File: config.mk
export PLATFORM = ihp-sg13g2
export DESIGN_NAME = sig_filter_ctrl
export DESIGN_NICKNAME = d
export VERILOG_FILES = /design/src/rtl/sig_filter_ctrl_pkg.sv /design/src/rtl/sig_filter_chan.sv /design/src/rtl/sig_filter_ctrl.sv
export SDC_FILE = /design/constraint.sdc
export NUM_CORES = 1
export LEC_CHECK = 0
export ABC_AREA = 1
export BUFFER_PORTS_ARGS = -buffer_cell sg13g2_buf_2
export CORE_ASPECT_RATIO = 1.75
export CORE_MARGIN = 22
export CORE_UTILIZATION = 66
export CTS_BUF_LIST = sg13g2_buf_4 sg13g2_buf_8 sg13g2_buf_16
export DETAILED_ROUTE_END_ITERATION = 16
export MAX_ROUTING_LAYER = Metal4
export PLACE_DENSITY_LB_ADDON = 0.1
export SYNTH_ARGS = -nofsm -noshare
export SYNTH_HDL_FRONTEND = slang
export SYNTH_HIERARCHICAL = 1
export SYNTH_SLANG_ARGS = --single-unit
File: constraint.sdc
create_clock -name clk_50mhz_in -period 3.5 [get_ports clk_50mhz_in]
set_input_delay 0.175 -clock clk_50mhz_in [delete_from_list [all_inputs] [get_ports clk_50mhz_in]]
set_output_delay 0.175 -clock clk_50mhz_in [all_outputs]
set_load 0.005 [all_outputs]
File: src/rtl/sig_filter_ctrl_pkg.sv
// Shared constants and event-word layout for the signal filter controller.
package sig_filter_ctrl_pkg;

    // Default width of the per-channel counter and length register.
    localparam int unsigned SFC_CNT_W       = 16;
    // Filter length loaded at reset: 1 us at 50 MHz.
    localparam int unsigned SFC_DEFAULT_LEN = 50;
    // Default depth of the event FIFO.
    localparam int unsigned SFC_FIFO_DEPTH  = 4;

    // Event word layout is {ch, level}: level in bit 0, channel index above it.
    localparam int unsigned EVT_LEVEL_POS   = 0;
    localparam int unsigned EVT_CH_LSB      = 1;

    // Width of a channel index; never narrower than one bit.
    function automatic int unsigned ch_width(input int unsigned num_ch);
        return (num_ch > 1) ? $clog2(num_ch) : 1;
    endfunction

endpackage

File: src/rtl/sig_filter_chan.sv
// One filtered channel: 2-flop synchronizer, mismatch counter, length register
// and the filtered output level.
module sig_filter_chan import sig_filter_ctrl_pkg::*; #(
    parameter int unsigned CNT_W       = SFC_CNT_W,
    parameter int unsigned DEFAULT_LEN = SFC_DEFAULT_LEN
) (
    input  logic             i_clk,
    input  logic             i_rst,
    input  logic             i_sig,
    input  logic             i_cfg_wr,
    input  logic [CNT_W-1:0] i_cfg_len,
    output logic             o_level,
    output logic             o_fire,
    output logic             o_new_level
);

    logic             r_sync1;
    logic             r_sync2;
    logic             r_level;
    logic [CNT_W-1:0] r_cnt;
    logic [CNT_W-1:0] r_len;
    logic             w_mismatch;
    logic             w_fire;

    // The output flips once the synchronized input has disagreed for len+1 cycles.
    assign w_mismatch  = (r_sync2 != r_level);
    assign w_fire      = w_mismatch && (r_cnt >= r_len);
    assign o_level     = r_level;
    assign o_fire      = w_fire;
    assign o_new_level = r_sync2;

    // Synchronizer, length register, counter and filtered level.
    always_ff @(posedge i_clk) begin
        if (i_rst) begin
            r_sync1 <= 1'b0;
            r_sync2 <= 1'b0;
            r_level <= 1'b0;
            r_cnt   <= '0;
            r_len   <= CNT_W'(DEFAULT_LEN);
        end else begin
            r_sync1 <= i_sig;
            r_sync2 <= r_sync1;
            // A length write leaves the running count alone.
            if (i_cfg_wr) begin
                r_len <= i_cfg_len;
            end
            if (w_fire) begin
                r_level <= r_sync2;
                r_cnt   <= '0;
            end else if (w_mismatch) begin
                if (r_cnt != '1) begin
                    r_cnt <= r_cnt + 1'b1;
                end
            end else begin
                r_cnt <= '0;
            end
        end
    end

endmodule

File: src/rtl/sig_filter_ctrl.sv
// Multi-channel glitch filter with a round-robin edge-event scheduler and FIFO.
module sig_filter_ctrl import sig_filter_ctrl_pkg::*; #(
    parameter  int unsigned NUM_CH      = 4,
    parameter  int unsigned CNT_W       = SFC_CNT_W,
    parameter  int unsigned DEFAULT_LEN = SFC_DEFAULT_LEN,
    parameter  int unsigned FIFO_DEPTH  = SFC_FIFO_DEPTH,
    localparam int unsigned CH_W        = ch_width(NUM_CH)
) (
    input  logic              clk_50mhz_in,
    input  logic              rst_in,
    input  logic [NUM_CH-1:0] sig_in,
    output logic [NUM_CH-1:0] sig_out,
    input  logic              cfg_wr,
    input  logic [CH_W-1:0]   cfg_ch,
    input  logic [CNT_W-1:0]  cfg_len,
    output logic              evt_valid,
    input  logic              evt_ready,
    output logic [CH_W-1:0]   evt_ch,
    output logic              evt_level,
    output logic              evt_ovf,
    input  logic              ovf_clr
);

    localparam int unsigned EVT_W  = CH_W + 1;
    localparam int unsigned PTR_W  = (FIFO_DEPTH > 1) ? $clog2(FIFO_DEPTH) : 1;
    localparam int unsigned FCNT_W = $clog2(FIFO_DEPTH + 1);

    logic [NUM_CH-1:0] w_fire;
    logic [NUM_CH-1:0] w_new_level;
    logic [NUM_CH-1:0] r_pend;
    logic [NUM_CH-1:0] r_plev;
    logic [CH_W-1:0]   r_ptr;
    logic              r_ovf;
    logic [EVT_W-1:0]  r_mem [FIFO_DEPTH];
    logic [PTR_W-1:0]  r_wr_ptr;
    logic [PTR_W-1:0]  r_rd_ptr;
    logic [FCNT_W-1:0] r_count;
    logic              w_sel_found;
    logic [CH_W-1:0]   w_sel;
    logic              w_pop;
    logic              w_full;
    logic              w_push;
    logic [NUM_CH-1:0] w_push_oh;
    logic [NUM_CH-1:0] w_lost;
    logic [EVT_W-1:0]  w_entry;
    logic [EVT_W-1:0]  w_head;

    for (genvar g = 0; g < NUM_CH; g++) begin : g_chan
        sig_filter_chan #(
            .CNT_W      (CNT_W),
            .DEFAULT_LEN(DEFAULT_LEN)
        ) u_chan (
            .i_clk      (clk_50mhz_in),
            .i_rst      (rst_in),
            .i_sig      (sig_in[g]),
            .i_cfg_wr   (cfg_wr && (cfg_ch == CH_W'(g))),
            .i_cfg_len  (cfg_len),
            .o_level    (sig_out[g]),
            .o_fire     (w_fire[g]),
            .o_new_level(w_new_level[g])
        );
    end

    // Channel reached k steps after the pointer, wrapping at NUM_CH.
    function automatic int unsigned rr_idx(input logic [CH_W-1:0] ptr, input int unsigned k);
        return (32'(ptr) + k) % NUM_CH;
    endfunction

    // Pick the first pending channel at or after the round-robin pointer.
    always_comb begin
        w_sel_found = 1'b0;
        w_sel       = '0;
        for (int unsigned k = 0; k < NUM_CH; k++) begin
            for (int unsigned c = 0; c < NUM_CH; c++) begin
                if (!w_sel_found && r_pend[c] && (rr_idx(r_ptr, k) == c)) begin
                    w_sel_found = 1'b1;
                    w_sel       = CH_W'(c);
                end
            end
        end
    end

    // A full FIFO still accepts a push when the head leaves on the same edge.
    assign w_pop     = evt_valid && evt_ready;
    assign w_full    = (r_count == FCNT_W'(FIFO_DEPTH));
    assign w_push    = w_sel_found && (!w_full || w_pop);
    assign evt_valid = (r_count != '0);
    assign evt_ovf   = r_ovf;
    assign w_head    = r_mem[r_rd_ptr];
    assign evt_ch    = w_head[EVT_CH_LSB +: CH_W];
    assign evt_level = w_head[EVT_LEVEL_POS];

    // Per-channel push strobe, lost-event detection and the FIFO entry to write.
    always_comb begin
        w_push_oh = '0;
        for (int unsigned c = 0; c < NUM_CH; c++) begin
            w_push_oh[c] = w_push && (w_sel == CH_W'(c));
        end
        // A transition lands on an already-pending channel that is not leaving now.
        w_lost                        = w_fire & r_pend & ~w_push_oh;
        w_entry                       = '0;
        w_entry[EVT_CH_LSB +: CH_W]   = w_sel;
        w_entry[EVT_LEVEL_POS]        = r_plev[w_sel];
    end

    // Pending flags, latched levels, round-robin pointer and sticky overflow.
    always_ff @(posedge clk_50mhz_in) begin
        if (rst_in) begin
            r_pend <= '0;
            r_plev <= '0;
            r_ptr  <= '0;
            r_ovf  <= 1'b0;
        end else begin
            r_pend <= (r_pend & ~w_push_oh) | w_fire;
            r_plev <= (r_plev & ~w_fire) | (w_new_level & w_fire);
            if (w_push) begin
                r_ptr <= (32'(w_sel) == NUM_CH - 1) ? '0 : w_sel + 1'b1;
            end
            // Set wins over clear.
            if (|w_lost) begin
                r_ovf <= 1'b1;
            end else if (ovf_clr) begin
                r_ovf <= 1'b0;
            end
        end
    end

    // Event FIFO pointers and occupancy.
    always_ff @(posedge clk_50mhz_in) begin
        if (rst_in) begin
            r_wr_ptr <= '0;
            r_rd_ptr <= '0;
            r_count  <= '0;
        end else begin
            if (w_push) begin
                r_wr_ptr <= (r_wr_ptr == PTR_W'(FIFO_DEPTH - 1)) ? '0 : r_wr_ptr + 1'b1;
            end
            if (w_pop) begin
                r_rd_ptr <= (r_rd_ptr == PTR_W'(FIFO_DEPTH - 1)) ? '0 : r_rd_ptr + 1'b1;
            end
            if (w_push && !w_pop) begin
                r_count <= r_count + 1'b1;
            end else if (!w_push && w_pop) begin
                r_count <= r_count - 1'b1;
            end
        end
    end

    // FIFO storage; contents are don't-care while the slot is empty.
    always_ff @(posedge clk_50mhz_in) begin
        if (w_push && !rst_in) begin
            r_mem[r_wr_ptr] <= w_entry;
        end
    end

endmodule

File: ihp-sg13g2_excerpts/config.mk
# From ihp-sg13g2/config.mk (excerpt)
# A value set with ?= is a default, which the design's own settings replace.
export DONT_USE_CELLS += \
sg13g2_lgcp_1 \
sg13g2_sighold \
sg13g2_slgcp_1 \
sg13g2_dfrbp_2
export IO_PLACER_V ?= Metal2
export IO_PLACER_H ?= Metal3
export CORE_MARGIN ?= 17.5
export PLACE_DENSITY ?= 0.65
export MIN_ROUTING_LAYER    ?= Metal2
export MAX_ROUTING_LAYER    ?= Metal5
File: ihp-sg13g2_excerpts/tech.lef
# From ihp-sg13g2/lef/sg13g2_tech.lef (excerpt)
LAYER Metal1
  TYPE ROUTING ;
  DIRECTION HORIZONTAL ;
  PITCH 0.42 ;
  WIDTH 0.16 ;
END Metal1
LAYER Metal2
  TYPE ROUTING ;
  DIRECTION VERTICAL ;
  PITCH 0.48 ;
  WIDTH 0.20 ;
END Metal2
LAYER Metal3
  TYPE ROUTING ;
  DIRECTION HORIZONTAL ;
  PITCH 0.42 ;
  WIDTH 0.20 ;
END Metal3
LAYER Metal4
  TYPE ROUTING ;
  DIRECTION VERTICAL ;
  PITCH 0.48 ;
  WIDTH 0.20 ;
END Metal4
LAYER Metal5
  TYPE ROUTING ;
  DIRECTION HORIZONTAL ;
  PITCH 0.42 ;
  WIDTH 0.20 ;
END Metal5
# From ihp-sg13g2/lef/sg13g2_stdcell.lef (excerpt)
SITE CoreSite
  CLASS CORE ;
  SIZE 0.48 BY 3.78 ;
END CoreSite
File: ihp-sg13g2_excerpts/setRC.tcl
# From ihp-sg13g2/setRC.tcl (excerpt)
# Resistance in kohm and capacitance in pF, per um of wire. Final timing uses extracted values instead.
set_layer_rc -layer Metal2 -resistance 2.53519E-03 -capacitance 1.69121E-04
set_layer_rc -layer Metal3 -resistance 1.54329E-03 -capacitance 1.82832E-04
set_layer_rc -layer Metal4 -resistance 6.31424E-04 -capacitance 1.66454E-04
set_layer_rc -layer Metal5 -resistance 6.84051E-04 -capacitance 8.57431E-05
set_wire_rc -signal -resistance 2.07259E-03 -capacitance 1.73072E-04
set_wire_rc -clock -resistance 2.48603E-03 -capacitance 1.44812E-04
File: ihp-sg13g2_excerpts/cells.lib
/* Excerpt of the cell library that the flow read, with its values unchanged. It holds, for a
   selection of cell families, the type with the most total area after synthesis (run 1). Some cells
   of the worst setup path after synthesis (run 1) are included. Some of that path's arcs have their
   delay table, with only the index points near the path's slews and loads. Further tables are
   examples, with their first few index points only. Everything else is left out. */
/* ihp-sg13g2/lib/sg13g2_stdcell_typ_1p20V_25C.lib */
library (sg13g2_stdcell_typ_1p20V_25C) {
  delay_model : table_lookup;
  capacitive_load_unit (1,pf);
  leakage_power_unit : "1pW";
  time_unit : "1ns";
  voltage_unit : "1V";
  nom_temperature : 25;
  nom_voltage : 1.2;
  operating_conditions (sg13g2_stdcell_typ_1p20V_25C) {
    process : 1;
    temperature : 25;
    voltage : 1.2;
  }
  power_lut_template (POWER_7x7ds1) {
    variable_1 : input_transition_time;
    variable_2 : total_output_net_capacitance;
  }
  lu_table_template (TIMING_DELAY_7x7ds1) {
    variable_1 : input_net_transition;
    variable_2 : total_output_net_capacitance;
  }
  power_lut_template (passive_POWER_7x1ds1) {
    variable_1 : input_transition_time;
  }
  cell (sg13g2_a21oi_1) {
    area : 9.072;
    cell_leakage_power : 114.477;
    pin (Y) {
      direction : "output";
      function : "!((A1*A2)+B1)";
      internal_power () {
        related_pin : "B1";
        rise_power (POWER_7x7ds1) {
          index_1 ("0.0186, 0.0966");
          index_2 ("0.001, 0.0234, 0.039");
          values ( \
            "0.00220478, 0.00264468, 0.0026041", \
            "0.00214634, 0.00240001, 0.00244723" \
          );
        }
      }
    }
    pin (A1) {
      direction : "input";
      capacitance : 0.00301392;
      rise_capacitance : 0.00298592;
      fall_capacitance : 0.00304192;
    }
    pin (A2) {
      direction : "input";
      capacitance : 0.00304949;
      rise_capacitance : 0.00309582;
      fall_capacitance : 0.00300316;
    }
    pin (B1) {
      direction : "input";
      capacitance : 0.00287829;
      rise_capacitance : 0.0029488;
      fall_capacitance : 0.00280779;
    }
  }
  cell (sg13g2_a21oi_2) {
    area : 14.5152;
    pin (Y) {
      direction : "output";
      function : "!((A1*A2)+B1)";
      timing () {
        related_pin : "A1";
        timing_sense : negative_unate;
        timing_type : combinational;
        cell_rise (TIMING_DELAY_7x7ds1) {
          index_1 ("0.0186, 0.0966");
          index_2 ("0.001, 0.0468, 0.078");
          values ( \
            "0.0426892, 0.17852, 0.269002", \
            "0.0672979, 0.210893, 0.301835" \
          );
        }
      }
    }
    pin (A1) {
      direction : "input";
      capacitance : 0.00581304;
      rise_capacitance : 0.00575811;
      fall_capacitance : 0.00586796;
    }
    pin (A2) {
      direction : "input";
      capacitance : 0.00608028;
      rise_capacitance : 0.00617136;
      fall_capacitance : 0.0059892;
    }
    pin (B1) {
      direction : "input";
      capacitance : 0.00564011;
      rise_capacitance : 0.00578165;
      fall_capacitance : 0.00549856;
    }
  }
  cell (sg13g2_and2_2) {
    area : 10.8864;
    pin (X) {
      direction : "output";
      function : "(A*B)";
      timing () {
        related_pin : "A";
        timing_sense : positive_unate;
        timing_type : combinational;
        cell_rise (TIMING_DELAY_7x7ds1) {
          index_1 ("0.0186, 0.0966, 0.174");
          index_2 ("0.001, 0.0468, 0.078");
          values ( \
            "0.0820807, 0.159907, 0.203916", \
            "0.118442, 0.19711, 0.241118", \
            "0.144467, 0.225039, 0.269157" \
          );
        }
      }
    }
    pin (A) {
      direction : "input";
      capacitance : 0.00253864;
      rise_capacitance : 0.00254264;
      fall_capacitance : 0.00253463;
    }
    pin (B) {
      direction : "input";
      capacitance : 0.00255322;
      rise_capacitance : 0.00261141;
      fall_capacitance : 0.00249503;
    }
  }
  cell (sg13g2_buf_16) {
    area : 45.36;
    pin (X) {
      direction : "output";
      function : "A";
      timing () {
        related_pin : "A";
        timing_sense : positive_unate;
        timing_type : combinational;
        cell_fall (TIMING_DELAY_7x7ds1) {
          index_1 ("0.0186, 0.0966");
          index_2 ("0.001, 0.3744");
          values ( \
            "0.0631229, 0.12956", \
            "0.100157, 0.167888" \
          );
        }
      }
    }
    pin (A) {
      direction : "input";
      capacitance : 0.0170499;
      rise_capacitance : 0.0173358;
      fall_capacitance : 0.016764;
    }
  }
  cell (sg13g2_dfrbpq_1) {
    area : 48.9888;
    cell_leakage_power : 510.516;
    pin (Q) {
      direction : "output";
      function : "IQ";
      timing () {
        related_pin : "CLK";
        timing_sense : non_unate;
        timing_type : rising_edge;
        cell_rise (TIMING_DELAY_7x7ds1) {
          index_1 ("0.0186, 0.0966");
          index_2 ("0.001, 0.0234, 0.039");
          values ( \
            "0.156312, 0.221556, 0.264872", \
            "0.193883, 0.259702, 0.303134" \
          );
        }
      }
    }
    pin (CLK) {
      direction : "input";
      capacitance : 0.00276968;
      rise_capacitance : 0.00296935;
      fall_capacitance : 0.00253673;
      internal_power () {
        rise_power (passive_POWER_7x1ds1) {
          index_1 ("0.0186, 0.0966, 0.174");
          values ( \
            "0.0110468, 0.0106605, 0.0106869" \
          );
        }
      }
    }
    pin (D) {
      direction : "input";
      capacitance : 0.00141962;
      rise_capacitance : 0.00140953;
      fall_capacitance : 0.00142972;
    }
    pin (RESET_B) {
      direction : "input";
      capacitance : 0.00508666;
      rise_capacitance : 0.00509659;
      fall_capacitance : 0.00507838;
    }
    ff (IQ,IQN) {
      clear : "RESET_B'";
      clocked_on : "CLK";
      next_state : "D";
    }
  }
  cell (sg13g2_inv_1) {
    area : 5.4432;
    cell_leakage_power : 63.0032;
    pin (Y) {
      direction : "output";
      function : "!(A)";
    }
    pin (A) {
      direction : "input";
      capacitance : 0.00286745;
      rise_capacitance : 0.0029192;
      fall_capacitance : 0.00281571;
    }
  }
  cell (sg13g2_nand3_1) {
    area : 9.072;
    pin (Y) {
      direction : "output";
      function : "!(A*B*C)";
      timing () {
        related_pin : "A";
        timing_sense : negative_unate;
        timing_type : combinational;
        cell_fall (TIMING_DELAY_7x7ds1) {
          index_1 ("0.0186, 0.0966, 0.174");
          index_2 ("0.001, 0.0234");
          values ( \
            "0.0439296, 0.180243", \
            "0.0694206, 0.217081", \
            "0.0856332, 0.252329" \
          );
        }
      }
      timing () {
        related_pin : "C";
        timing_sense : negative_unate;
        timing_type : combinational;
        cell_fall (TIMING_DELAY_7x7ds1) {
          index_1 ("0.0186, 0.0966, 0.174");
          index_2 ("0.001, 0.0234");
          values ( \
            "0.0571511, 0.192513", \
            "0.0828929, 0.223763", \
            "0.099889, 0.250183" \
          );
        }
      }
    }
    pin (A) {
      direction : "input";
      capacitance : 0.00287977;
      rise_capacitance : 0.00291574;
      fall_capacitance : 0.0028438;
    }
    pin (B) {
      direction : "input";
      capacitance : 0.00300949;
      rise_capacitance : 0.00311491;
      fall_capacitance : 0.00290407;
    }
    pin (C) {
      direction : "input";
      capacitance : 0.00297917;
      rise_capacitance : 0.00310025;
      fall_capacitance : 0.00285809;
    }
  }
  cell (sg13g2_nor3_2) {
    area : 16.3296;
    pin (Y) {
      direction : "output";
      function : "!(A+B+C)";
      timing () {
        related_pin : "C";
        timing_sense : negative_unate;
        timing_type : combinational;
        cell_rise (TIMING_DELAY_7x7ds1) {
          index_1 ("0.0186, 0.0966, 0.174");
          index_2 ("0.001, 0.0468");
          values ( \
            "0.0462979, 0.253526", \
            "0.0695274, 0.282839", \
            "0.0837911, 0.313448" \
          );
        }
      }
    }
    pin (A) {
      direction : "input";
      capacitance : 0.00575969;
      rise_capacitance : 0.00569391;
      fall_capacitance : 0.00582547;
    }
    pin (B) {
      direction : "input";
      capacitance : 0.0057518;
      rise_capacitance : 0.00575015;
      fall_capacitance : 0.00575344;
    }
    pin (C) {
      direction : "input";
      capacitance : 0.00557185;
      rise_capacitance : 0.00574315;
      fall_capacitance : 0.00540054;
    }
  }
  cell (sg13g2_o21ai_1) {
    area : 9.072;
    cell_leakage_power : 126.64;
    pin (Y) {
      direction : "output";
      function : "!((A1+A2)*B1)";
    }
    pin (A1) {
      direction : "input";
      capacitance : 0.00337155;
      rise_capacitance : 0.00346418;
      fall_capacitance : 0.00327892;
    }
    pin (A2) {
      direction : "input";
      capacitance : 0.0033406;
      rise_capacitance : 0.00352754;
      fall_capacitance : 0.00315366;
    }
    pin (B1) {
      direction : "input";
      capacitance : 0.00320963;
      rise_capacitance : 0.00329962;
      fall_capacitance : 0.00311964;
    }
  }
  cell (sg13g2_xnor2_1) {
    area : 14.5152;
    cell_leakage_power : 194.767;
    pin (Y) {
      direction : "output";
      function : "!(A^B)";
    }
    pin (A) {
      direction : "input";
      capacitance : 0.00562179;
      rise_capacitance : 0.00565498;
      fall_capacitance : 0.0055886;
    }
    pin (B) {
      direction : "input";
      capacitance : 0.00508831;
      rise_capacitance : 0.00510961;
      fall_capacitance : 0.00506701;
    }
  }
}
Cells and area after synthesis (run 1), for the excerpt's cell types:

Instances and area
* dfrbpq_1: number 172, area 8426.1 µm²
* a21oi_1: number 134, area 1215.6 µm²
* xnor2_1: number 63, area 914.5 µm²
* o21ai_1: number 95, area 861.8 µm²
* inv_1: number 147, area 800.2 µm²
* a21oi_2: number 42, area 609.6 µm²
* nand3_1: number 33, area 299.4 µm²
* buf_16: number 4, area 181.4 µm²
* nor3_2: number 8, area 130.6 µm²
* and2_2: number 4, area 43.5 µm²
* other types (20): number 370, area 3145.1 µm²
* total: number 1072, area 16628.0 µm²

Cell delays on the worst setup path before layout (run 1):

Ideal clock, no wire load.

* path kind: reg-to-reg
* launch clock arrival: 0.0000 ns

Arc by arc
* dfrbpq_1: pins CLK -> Q, edge in and out rise -> rise, input transition 0.0000 ns, load capacitance 0.0171 pF, cell delay 0.1942 ns
* nand3_1: pins C -> Y, edge in and out rise -> fall, input transition 0.0790 ns, load capacitance 0.0105 pF, cell delay 0.1365 ns
* nor2_2: pins B -> Y, edge in and out fall -> rise, input transition 0.1167 ns, load capacitance 0.0108 pF, cell delay 0.0920 ns
* nand2_2: pins A -> Y, edge in and out rise -> fall, input transition 0.0777 ns, load capacitance 0.0105 pF, cell delay 0.0678 ns
* nor2_2: pins B -> Y, edge in and out fall -> rise, input transition 0.0532 ns, load capacitance 0.0108 pF, cell delay 0.0726 ns
* nand2_2: pins A -> Y, edge in and out rise -> fall, input transition 0.0674 ns, load capacitance 0.0133 pF, cell delay 0.0714 ns
* nor3_2: pins C -> Y, edge in and out fall -> rise, input transition 0.0590 ns, load capacitance 0.0076 pF, cell delay 0.0889 ns
* and2_2: pins A -> X, edge in and out rise -> rise, input transition 0.0896 ns, load capacitance 0.0109 pF, cell delay 0.1322 ns
* nand4_1: pins A -> Y, edge in and out rise -> fall, input transition 0.0429 ns, load capacitance 0.0105 pF, cell delay 0.1424 ns
* nor2_2: pins B -> Y, edge in and out fall -> rise, input transition 0.1539 ns, load capacitance 0.0110 pF, cell delay 0.1018 ns
* nand3_1: pins A -> Y, edge in and out rise -> fall, input transition 0.0850 ns, load capacitance 0.0036 pF, cell delay 0.0822 ns
* buf_4: pins A -> X, edge in and out fall -> fall, input transition 0.0652 ns, load capacitance 0.0319 pF, cell delay 0.1064 ns
* buf_16: pins A -> X, edge in and out fall -> fall, input transition 0.0401 ns, load capacitance 0.0587 pF, cell delay 0.0837 ns
* a21oi_2: pins A1 -> Y, edge in and out fall -> rise, input transition 0.0275 ns, load capacitance 0.0014 pF, cell delay 0.0467 ns

* data arrival time: 1.4188 ns
* required time: 3.3762 ns
* slack: 1.9574 ns

==> results.sh, run 1 <==
export IMPL_ios=36
export IMPL_multi_input_area_um2=6889
export IMPL_cts_tree="built"
export IMPL_core_um2=24850
export IMPL_placed_cells=1282
export IMPL_vias=7530
export IMPL_viasPerCell=5.586
export IMPL_grt_setup_unrepaired="no"
export IMPL_cts_setup_buffers=0
export IMPL_drive_gt1_frac=0.1269
export IMPL_clkSinkCount=172
export IMPL_grt_usage=0.1351
export IMPL_min_period_over_period=0.6227
export IMPL_drv_fanout=1
export IMPL_r2r_cells=12
export IMPL_clk_pin_slew_ns=0.03
export IMPL_crit_end="g_chan[2].u_chan/r_cnt[0]"
export IMPL_outcome="finished, violations left"
export IMPL_skew_ns=0.006645
export IMPL_clock_latency_ns=0.37
export IMPL_synth_area_leaders="dfrbpq_1 (51%), a21oi_1 (7.3%), xnor2_1 (5.5%), o21ai_1 (5.2%), inv_1 (4.8%)"
export IMPL_row_count=55
export IMPL_worstSetupPathType="reg2reg"
export IMPL_clockBufferDepth=3
export IMPL_endpoint_kind="flop"
export IMPL_power_density_nw_per_um2=254.5
export IMPL_yosysTopAreaCell="dfrbpq_1"
export IMPL_place_congestion=0.6332
export IMPL_start_util=0.6692
export IMPL_synth_comb_area_leader="compound AO/OA/AOI/OAI gates"
export IMPL_cts_root_buf="buf_8"
export IMPL_ir_worst_vdd_uv=11740
export IMPL_drcViolationCount=0
export IMPL_routedWlPerCell_um=21.78
export IMPL_r2r_end="g_chan[2].u_chan/r_cnt[0]"
export IMPL_die_y_um=254.0
export IMPL_post_dp_hpwl_mm=22.08
export IMPL_fin_tns_setup_ns=0
export IMPL_start_kind="flop"
export IMPL_antennaDiodeCount=0
export IMPL_rrSetupSlack_ns=1.32
export IMPL_worstPathMaxFanout=8
export IMPL_fmax_mhz=458.8
export IMPL_synth_mux_area_frac=0
export IMPL_cts_htree_levels=5
export IMPL_detailedPlace_worstSlack_ns=1.356
export IMPL_cp_startpoint="g_chan[2].u_chan/r_cnt[1]"
export IMPL_hold_path_startpoint="cfg_len[11]"
export IMPL_wl_mm=29.37
export IMPL_synth_area_per_cell_um2=15.51
export IMPL_yosysWarningCount=7
export IMPL_violations="max-fanout violations"
export IMPL_antenna_found_initial=0
export IMPL_yosysTopAreaCellShare=0.5067
export IMPL_required_ns=3.73
export IMPL_final_cells=1348
export IMPL_cap_violations=0
export IMPL_synth_compound_area_frac=0.1792
export IMPL_hold_ws_ns=0.03615
export IMPL_r2r_start="g_chan[2].u_chan/r_cnt[1]"
export IMPL_ys_seq_elements=172
export IMPL_cp_arrival_ns=2.41
export IMPL_ys_seq_area_frac=0.5067
export IMPL_numCtsBuffers=49
export IMPL_area_growth_pct=18.24
export IMPL_postRouteAntennaNets=0
export IMPL_grt_pass1_vias=7206
export IMPL_leakage_nw=438.2
export IMPL_hold_viol=0
export IMPL_netlist_cell_type_count=30
export IMPL_seq_area_um2=8426
export IMPL_dieWidth_um=164.0
export IMPL_synth_simple_gate_area_frac=0.1757
export IMPL_hp_class="in2reg"
export IMPL_synth_area_um2=16630
export IMPL_grt_pass1_wl_mm=46.72
export IMPL_synth_xor_area_frac=0.05936
export IMPL_power_mw=5.005
export IMPL_port_buffers=35
export IMPL_period_needed_ns=2.180
export IMPL_syn_inst=1072
export IMPL_grt_overflow=0
export IMPL_slew_headroom=0.8040
export IMPL_drtIter0Drc=448
export IMPL_final_setup_viol_count=0
export IMPL_fp_dieArea_um2=41650
export IMPL_finalNetCount=1365
export IMPL_n_fill_cell=1060
export IMPL_grt_max_degree=17
export IMPL_setup_ws_ns=1.320
export IMPL_nWellTaps=0
export IMPL_firstDrtPassIters=5
export IMPL_worst_pin_slew_ns=0.4914
export IMPL_maxSlewViolCount=0
worst max-delay path: stages, from the launching register on:
cell,delay [ns]
dfrbpq_1,0.22
nand3_1,0.16
nor2_2,0.10
nand2_2,0.08
nor2_2,0.09
nand2_2,0.08
nor3_2,0.10
and2_2,0.14
nand4_1,0.18
nor2_2,0.13
nand3_1,0.36
buf_1,0.27
a21oi_1,0.13
per-layer routing:
layer | vias to the layer above | wire (um) | GRT usage
Metal1 | 4041 | - | -
Metal2 | 3243 | 17660 | 0.2855
Metal3 | 246 | 9911 | 0.1170
Metal4 | 0 | 1795 | 0.007527
Metal5 | - | 0 | -
flip-flops by register name (all words and copies together), names as in the netlist, 3 cells and up, named ones only:
register	count
r_pend	4
r_mem	12
g_chan.u_chan/o_new_level	4
g_chan.u_chan/r_sync1	4
g_chan.u_chan/r_len	64
g_chan.u_chan/r_cnt	64
r_count	3
r_plev	4
g_chan.u_chan/o_level	4
final cells by class:
cell class | count | area share
Clock buffer | 49 | 0.07650
Tie cell | 172 | 0.06349
Multi-Input combinational cell | 711 | 0.3504
Timing Repair Buffer | 82 | 0.03580
Inverter | 150 | 0.04199
Clock inverter | 12 | 0.003322
Sequential cell | 172 | 0.4285
cells in the mapped netlist (all sizes together):
library cell and n:
and2 4, nor4 6, nand3 33, xnor2 63, nand2b 5, nor2b 23, tiehi 5, xor2 5
a22oi 27, nand4 6, nor3 29, inv 150, or2 1, o21ai 95, buf 34, a21oi 176
dfrbpq 172, nor2 114, nand3b 5, nand2 119
power breakdown:
part	switching [mW]	internal [mW]
clock	0.633	1.37
combinational	0.152	0.0795
sequential	0.0306	2.74
total	0.816	4.19
stage by stage:
stage	utilization	area (um^2)
after detailed placement	0.7249	18010
after global routing	0.7913	19660
after global placement	0.7249	18010
after floorplan	-	17840
final	0.7913	19660
after CTS	0.7913	19660
cells by family after synthesis:
kind of cell | after synthesis
AO/OA/AOI/OAI | 298
XOR/XNOR | 68
buffers and inverters | 184
flip-flops | 172
other | 5
AND/OR/NAND/NOR | 345
cell usage in the layout (no fill, tap or decap), types with 4 or more instances in the layout:
cell type,count
inv_1,159
nor3_1,21
tiehi,172
nor2_2,18
a21oi_1,134
xnor2_1,63
nand2_2,12
nand3_1,33
buf_1,42
buf_8,33
nor2b_1,23
nand4_1,6
a21oi_2,42
nand3b_1,5
buf_16,16
a22oi_1,27
nand2b_1,5
nor2_1,96
o21ai_1,95
dfrbpq_1,172
nor4_1,6
buf_2,35
xor2_1,5
and2_2,4
nand2_1,107
dlygate4sd3_1,5
nor3_2,8
worst min path at each step:
stage	endpoint	slack (ns)	cells after the start
final	g_chan[1].u_chan/r_len[11]	0.04	3
after global placement	g_chan[2].u_chan/o_new_level	0.25	1
after global routing	g_chan[0].u_chan/r_len[11]	0.01	3
after detailed placement	g_chan[2].u_chan/o_new_level	0.25	1
after CTS	g_chan[1].u_chan/r_len[11]	0.02	3
after floorplan	g_chan[0].u_chan/o_new_level	0.23	1
what timing repair did:
| item | CTS | global route |
|---|---|---|
| endpoints found under the hold margin | 8 | 0 |
| resized for setup | 0 | 0 |
| hold buffers | 5 | 0 |
(Power assumes the default switching activity.)
==> run 2, diff against run 1 <==
--- a/config.mk
+++ b/config.mk
@@ -9,7 +9,7 @@
 export BUFFER_PORTS_ARGS = -buffer_cell sg13g2_buf_2
 export CORE_ASPECT_RATIO = 1.75
 export CORE_MARGIN = 22
-export CORE_UTILIZATION = 66
+export CORE_UTILIZATION = 61
 export CTS_BUF_LIST = sg13g2_buf_4 sg13g2_buf_8 sg13g2_buf_16
 export DETAILED_ROUTE_END_ITERATION = 16
 export MAX_ROUTING_LAYER = Metal4
==> constraint.sdc (replaced) <==
create_clock -name clk_50mhz_in -period 2.12 [get_ports clk_50mhz_in]
set_input_delay 0.106 -clock clk_50mhz_in [delete_from_list [all_inputs] [get_ports clk_50mhz_in]]
set_output_delay 0.106 -clock clk_50mhz_in [all_outputs]
set_load 0.005 [all_outputs]
==> run 2 against run 1 <==
  * The flow still finishes with violations (max-fanout violations)
  * Sequential cell count did not move
  * Global-route usage fell by 0.51 points
  * Fmax rose by 16%
  * Critical path type unchanged
  * Largest cell class unchanged
==> results.sh, run 2 (synthesized netlist as in run 1, its figures left out) <==
export IMPL_outcome="finished, violations left"
export IMPL_violations="max-fanout violations"
export IMPL_cts_tree="built"
export IMPL_cp_arrival_ns=2.12
export IMPL_worstPathMaxFanout=8
export IMPL_area_growth_pct=19.35
export IMPL_place_congestion=0.6456
export IMPL_die_y_um=262.4
export IMPL_wl_metal2_mm=18.62
export IMPL_endpoint_kind="flop"
export IMPL_clock_latency_ns=0.37
export IMPL_hp_class="in2reg"
export IMPL_required_ns=2.36
export IMPL_ios=36
export IMPL_start_util=0.6208
export IMPL_nWellTaps=0
export IMPL_clockBufferDepth=3
export IMPL_highest_layer="Metal4"
export IMPL_grt_max_degree=17
export IMPL_clkSinkCount=172
export IMPL_row_count=57
export IMPL_wl_mm=30.14
export IMPL_drv_fanout=1
export IMPL_grt_usage=0.1299
export IMPL_fmax_mhz=530.3
export IMPL_firstDrtPassIters=5
export IMPL_hold_ws_ns=0.009838
export IMPL_antennaDiodeCount=0
export IMPL_fin_area_um2=19850
export IMPL_fin_util=0.7409
export IMPL_drtIter0Drc=526
export IMPL_clk_pin_slew_ns=0.03
export IMPL_fin_tns_setup_ns=0
export IMPL_cap_violations=0
export IMPL_numCtsBuffers=49
export IMPL_grt_overflow=0
export IMPL_period_needed_ns=1.886
export IMPL_grt_pass1_wl_mm=47.78
export IMPL_wl_metal3_mm=10.05
export IMPL_min_period_over_period=0.8894
export IMPL_worstSetupPathType="reg2reg"
export IMPL_mostFrequentLayoutCells="dfrbpq_1 (172), tiehi (172), inv_1 (159)"
export IMPL_core_um2=26790
export IMPL_grt_setup_unrepaired="no"
export IMPL_top_regs="g_chan.u_chan/r_cnt x64, g_chan.u_chan/r_len x64, r_mem x12"
export IMPL_drive_gt1_frac=0.1283
export IMPL_port_buffers=35
export IMPL_maxSlewViolCount=0
export IMPL_slew_headroom=0.8375
export IMPL_worst_pin_slew_ns=0.4074
export IMPL_finalNetCount=1381
export IMPL_dr_wl_metal4_mm=1.470
export IMPL_hold_viol=0
export IMPL_power_density_nw_per_um2=418.4
export IMPL_cts_setup_buffers=0
export IMPL_vias=7652
export IMPL_routedWlPerCell_um=22.10
export IMPL_cts_root_buf="buf_8"
export IMPL_postRouteAntennaNets=0
export IMPL_viasPerCell=5.610
export IMPL_dieWidth_um=168.8
export IMPL_drcViolationCount=0
export IMPL_antenna_found_initial=0
export IMPL_grt_pass1_vias=7330
export IMPL_leakage_nw=540.5
export IMPL_post_dp_hpwl_mm=23.16
export IMPL_skew_ns=0.007396
export IMPL_cts_htree_levels=5
export IMPL_final_setup_viol_count=0
export IMPL_ir_worst_vdd_uv=9076
export IMPL_power_mw=8.304
export IMPL_fp_dieArea_um2=44300
export IMPL_start_kind="flop"
export IMPL_placed_cell_area_um2=18100
[run 2: cell types whose count changed in the layout (fill, tap and decap cells not counted), sizes merged]
cell | previous run | this run
buf | 126 | 136
dlygate4sd3 | 5 | 11
[run 2: worst max-delay path: stages (launching register included)]
cell      delay (ns)
dfrbpq_1        0.23
nand3_1         0.16
nor2_2          0.12
nand2_2         0.08
nor2_2          0.09
nand2_2         0.09
nor3_2          0.10
and2_2          0.14
nand4_1         0.16
nor2_2          0.11
nand3_1         0.12
buf_1           0.21
a21oi_1         0.13
[run 2: metal layers]
metal | GRT usage | up-vias
Metal5 | - | -
Metal4 | 0.004480 | 0
Metal3 | 0.1103 | 235
Metal2 | 0.2807 | 3348
Metal1 | - | 4069
[run 2: path summary, 6_finish.rpt]
path	start	to	slack, ns	cells after the start
setup / recovery	g_chan[1].u_chan/r_cnt[0]	g_chan[1].u_chan/r_cnt[0]	0.23	12
hold / removal	cfg_len[0]	g_chan[1].u_chan/r_len[0]	0.01	3
setup reg to reg	g_chan[1].u_chan/r_cnt[0]	g_chan[1].u_chan/r_cnt[0]	0.23	12
hold reg to reg	g_chan[2].u_chan/r_sync1	g_chan[2].u_chan/o_new_level	0.27	1
[run 2: per-stage QoR]
stage | cells | setup WS [ns]
6_report | 1364 | 0.2344
5_1_grt | 1364 | 0.05758
4_1_cts | 1363 | 0.2331
3_5_place_dp | 1292 | 0.2498
3_3_place_gp | 1292 | 0.3372
2_1_floorplan | 1239 | 0.5774
[run 2: area by class of cell]
class	count	area, um^2
clock buffer	49	1504
multi-input combinational	711	6889
tie	172	1248
sequential	172	8426
clock inverter	12	65.32
fill	1241	6940
timing repair buffer	98	887.2
inverter	150	825.6
[run 2: report_power, final]
group | internal (mW) | switching [mW]
Combinational | 0.138 | 0.256
Clock | 2.25 | 1.08
Sequential | 4.53 | 0.0503
Total | 6.92 | 1.38
[run 2: timing repair]
| item | in CTS | in global routing |
|---|---|---|
| hold endpoints to repair | 20 | 1 |
| endpoints found under the setup margin | 0 | 1 |
| hold buffers | 10 | 1 |
| gates resized for setup | 0 | 1 |
==> run 3, diff against run 2 <==
--- a/config.mk
+++ b/config.mk
@@ -14,6 +14,7 @@
 export DETAILED_ROUTE_END_ITERATION = 16
 export MAX_ROUTING_LAYER = Metal4
 export PLACE_DENSITY_LB_ADDON = 0.1
+export RECOVER_POWER = 100
 export SYNTH_ARGS = -nofsm -noshare
 export SYNTH_HDL_FRONTEND = slang
 export SYNTH_HIERARCHICAL = 1
==> constraint.sdc (replaced) <==
create_clock -name clk_50mhz_in -period 2.12 [get_ports clk_50mhz_in]
set_input_delay 0.212 -clock clk_50mhz_in [delete_from_list [all_inputs] [get_ports clk_50mhz_in]]
set_output_delay 0.212 -clock clk_50mhz_in [all_outputs]
set_load 0.005 [all_outputs]
==> run 3 against run 2 <==
  * The run still ends with max-fanout violations unresolved
  * First-iteration DRC count down 17%
  * Sequential cell count stayed put
  * Register-to-register slack got worse by 0.02 ns
  * Critical endpoint is now g_chan[1].u_chan/r_cnt[14]
  * Core utilization fell by 1.0 points
  * Non-clock buffer count fell by 9
  * Largest power group unchanged
  * Final area is 1.4% lower
  * Total power is 0.33% lower
  * Worst hold slack improved by 0.043 ns
  * Wire length decreased by 2.1%
  * Global-route usage shrank 0.25 points
  * Clock skew up 0.0012 ns
  * Count of clock-buffer cells in the layout did not move
==> results.sh, run 3 (synthesized netlist as in run 1, its figures left out) <==
export IMPL_outcome="finished, violations left"
export IMPL_violations="max-fanout violations"
export IMPL_die_y_um=262.4
export IMPL_cts_root_buf="buf_8"
export IMPL_skew_ns=0.008565
export IMPL_mostFrequentLayoutCells="dfrbpq_1 (172), tiehi (172), inv_1 (160)"
export IMPL_power_density_nw_per_um2=423.0
export IMPL_worst_pin_slew_ns=0.4567
export IMPL_grt_max_degree=17
export IMPL_dieWidth_um=168.8
export IMPL_routedWlPerCell_um=21.78
export IMPL_grt_usage=0.1274
export IMPL_drv_fanout=1
export IMPL_nWellTaps=0
export IMPL_final_setup_viol_count=0
export IMPL_fp_dieArea_um2=44300
export IMPL_hold_viol=0
export IMPL_clkSinkCount=172
export IMPL_hp_class="in2reg"
export IMPL_cp_arrival_ns=2.13
export IMPL_cap_violations=0
export IMPL_drive_gt1_frac=0.1011
export IMPL_fmax_mhz=525.6
export IMPL_worstPathCellList="nand3_1 -> nor2_1 -> nand2_1 -> nor2_2 -> nand2_2 -> nor3_2 -> and2_1 -> nand4_1 -> nor2_1 -> nand3_1 -> buf_1 -> a21oi_1"
export IMPL_worstPathMaxFanout=7
export IMPL_ir_worst_vdd_uv=8191
export IMPL_leakage_nw=547.5
export IMPL_place_congestion=0.6450
export IMPL_crit_buf_inv=1
export IMPL_core_um2=26790
export IMPL_start_kind="flop"
export IMPL_area_growth_pct=17.68
export IMPL_antennaDiodeCount=0
export IMPL_drcViolationCount=0
export IMPL_cp_top_family="simple AND/OR/NAND/NOR gates"
export IMPL_cts_tree="built"
export IMPL_maxSlewViolCount=0
export IMPL_vias=7562
export IMPL_period_needed_ns=1.903
export IMPL_clock_latency_ns=0.37
export IMPL_grt_overflow=0
export IMPL_endpoint_kind="flop"
export IMPL_grt_pass1_wl_mm=47.14
export IMPL_n_fill_cell=1279
export IMPL_grt_setup_unrepaired="no"
export IMPL_grt_pass1_vias=7294
export IMPL_clk_pin_slew_ns=0.03
export IMPL_slew_headroom=0.8179
export IMPL_firstDrtPassIters=4
export IMPL_start_util=0.6208
export IMPL_fin_tns_setup_ns=0
export IMPL_numCtsBuffers=49
export IMPL_min_period_over_period=0.8975
export IMPL_post_cts_resized=0
export IMPL_critical_path_slowest_cell="dfrbpq_1"
export IMPL_clockBufferDepth=3
export IMPL_post_dp_hpwl_mm=22.92
export IMPL_worstSetupPathType="reg2reg"
export IMPL_top_regs="g_chan.u_chan/r_cnt x64, g_chan.u_chan/r_len x64, r_mem x12"
export IMPL_finalNetCount=1372
export IMPL_required_ns=2.34
export IMPL_antenna_found_initial=0
export IMPL_wl_mm=29.52
export IMPL_postRouteAntennaNets=0
export IMPL_slowest_delay_ns=0.24
export IMPL_cts_htree_levels=5
export IMPL_drtIter0Drc=438
export IMPL_viasPerCell=5.581
export IMPL_row_count=57
export IMPL_setup_ws_ns=0.2173
export IMPL_port_buffers=35
export IMPL_ios=36
export IMPL_detailedPlace_worstSlack_ns=0.2822
[run 3: routing by layer]
metal	track usage	wire length (um)
Metal4	0.0009164	1044
Metal3	0.1090	9945
Metal5	-	0
Metal2	0.2778	18530
[run 3: final timing paths]
check / from / end / slack, ns / cells past startpoint
min: cfg_len[11] / g_chan[1].u_chan/r_len[11] / 0.05 / 3
min reg2reg: g_chan[3].u_chan/r_sync1 / g_chan[3].u_chan/o_new_level / 0.26 / 1
max: g_chan[1].u_chan/r_cnt[1] / g_chan[1].u_chan/r_cnt[14] / 0.22 / 12
max reg2reg: g_chan[1].u_chan/r_cnt[1] / g_chan[1].u_chan/r_cnt[14] / 0.22 / 12
[run 3: cell type report]
class	count	area, um^2	share of cell area
sequential	172	8426	0.4306
multi-input combinational	711	6770	0.3459
clock buffer	49	1504	0.07687
tie	172	1248	0.06379
inverter	150	823.7	0.04210
timing repair buffer	89	731.2	0.03737
clock inverter	12	65.32	0.003338
[run 3: through the flow]
step                      hold WS (ns)  area, um^2  power [mW]  instances    util
final                          0.05327       19570       8.277       1355  0.7305
after global routing           0.03154       19570       8.497       1355  0.7305
after floorplan                 0.2432       17840       4.843       1239       -
after global placement          0.2533       18080       4.971       1290  0.6750
after CTS                     0.001233       19700       8.299       1354  0.7354
after detailed placement        0.2514       18080       4.986       1290  0.6750
[run 3: power by group]
part / switching, mW / internal, mW
Clock: 1.07 / 2.25
Sequential: 0.0503 / 4.53
Combinational: 0.252 / 0.124
Total: 1.37 / 6.91
[run 3: timing repair]
item / in CTS / in global routing
setup endpoints to repair: 0 / 0
hold buffers: 3 / 1
endpoints found under the hold margin: 3 / 1
setup buffers: 0 / 0
[run 3: worst register-to-register path, delay by kind of cell (launching register included)]
family                 cells  stage delay [ns]
buffers and inverters      1             0.19
and+or+nand+nor           10             1.24
AOI/OAI and AO/OA          1             0.11
DFF                        1             0.24
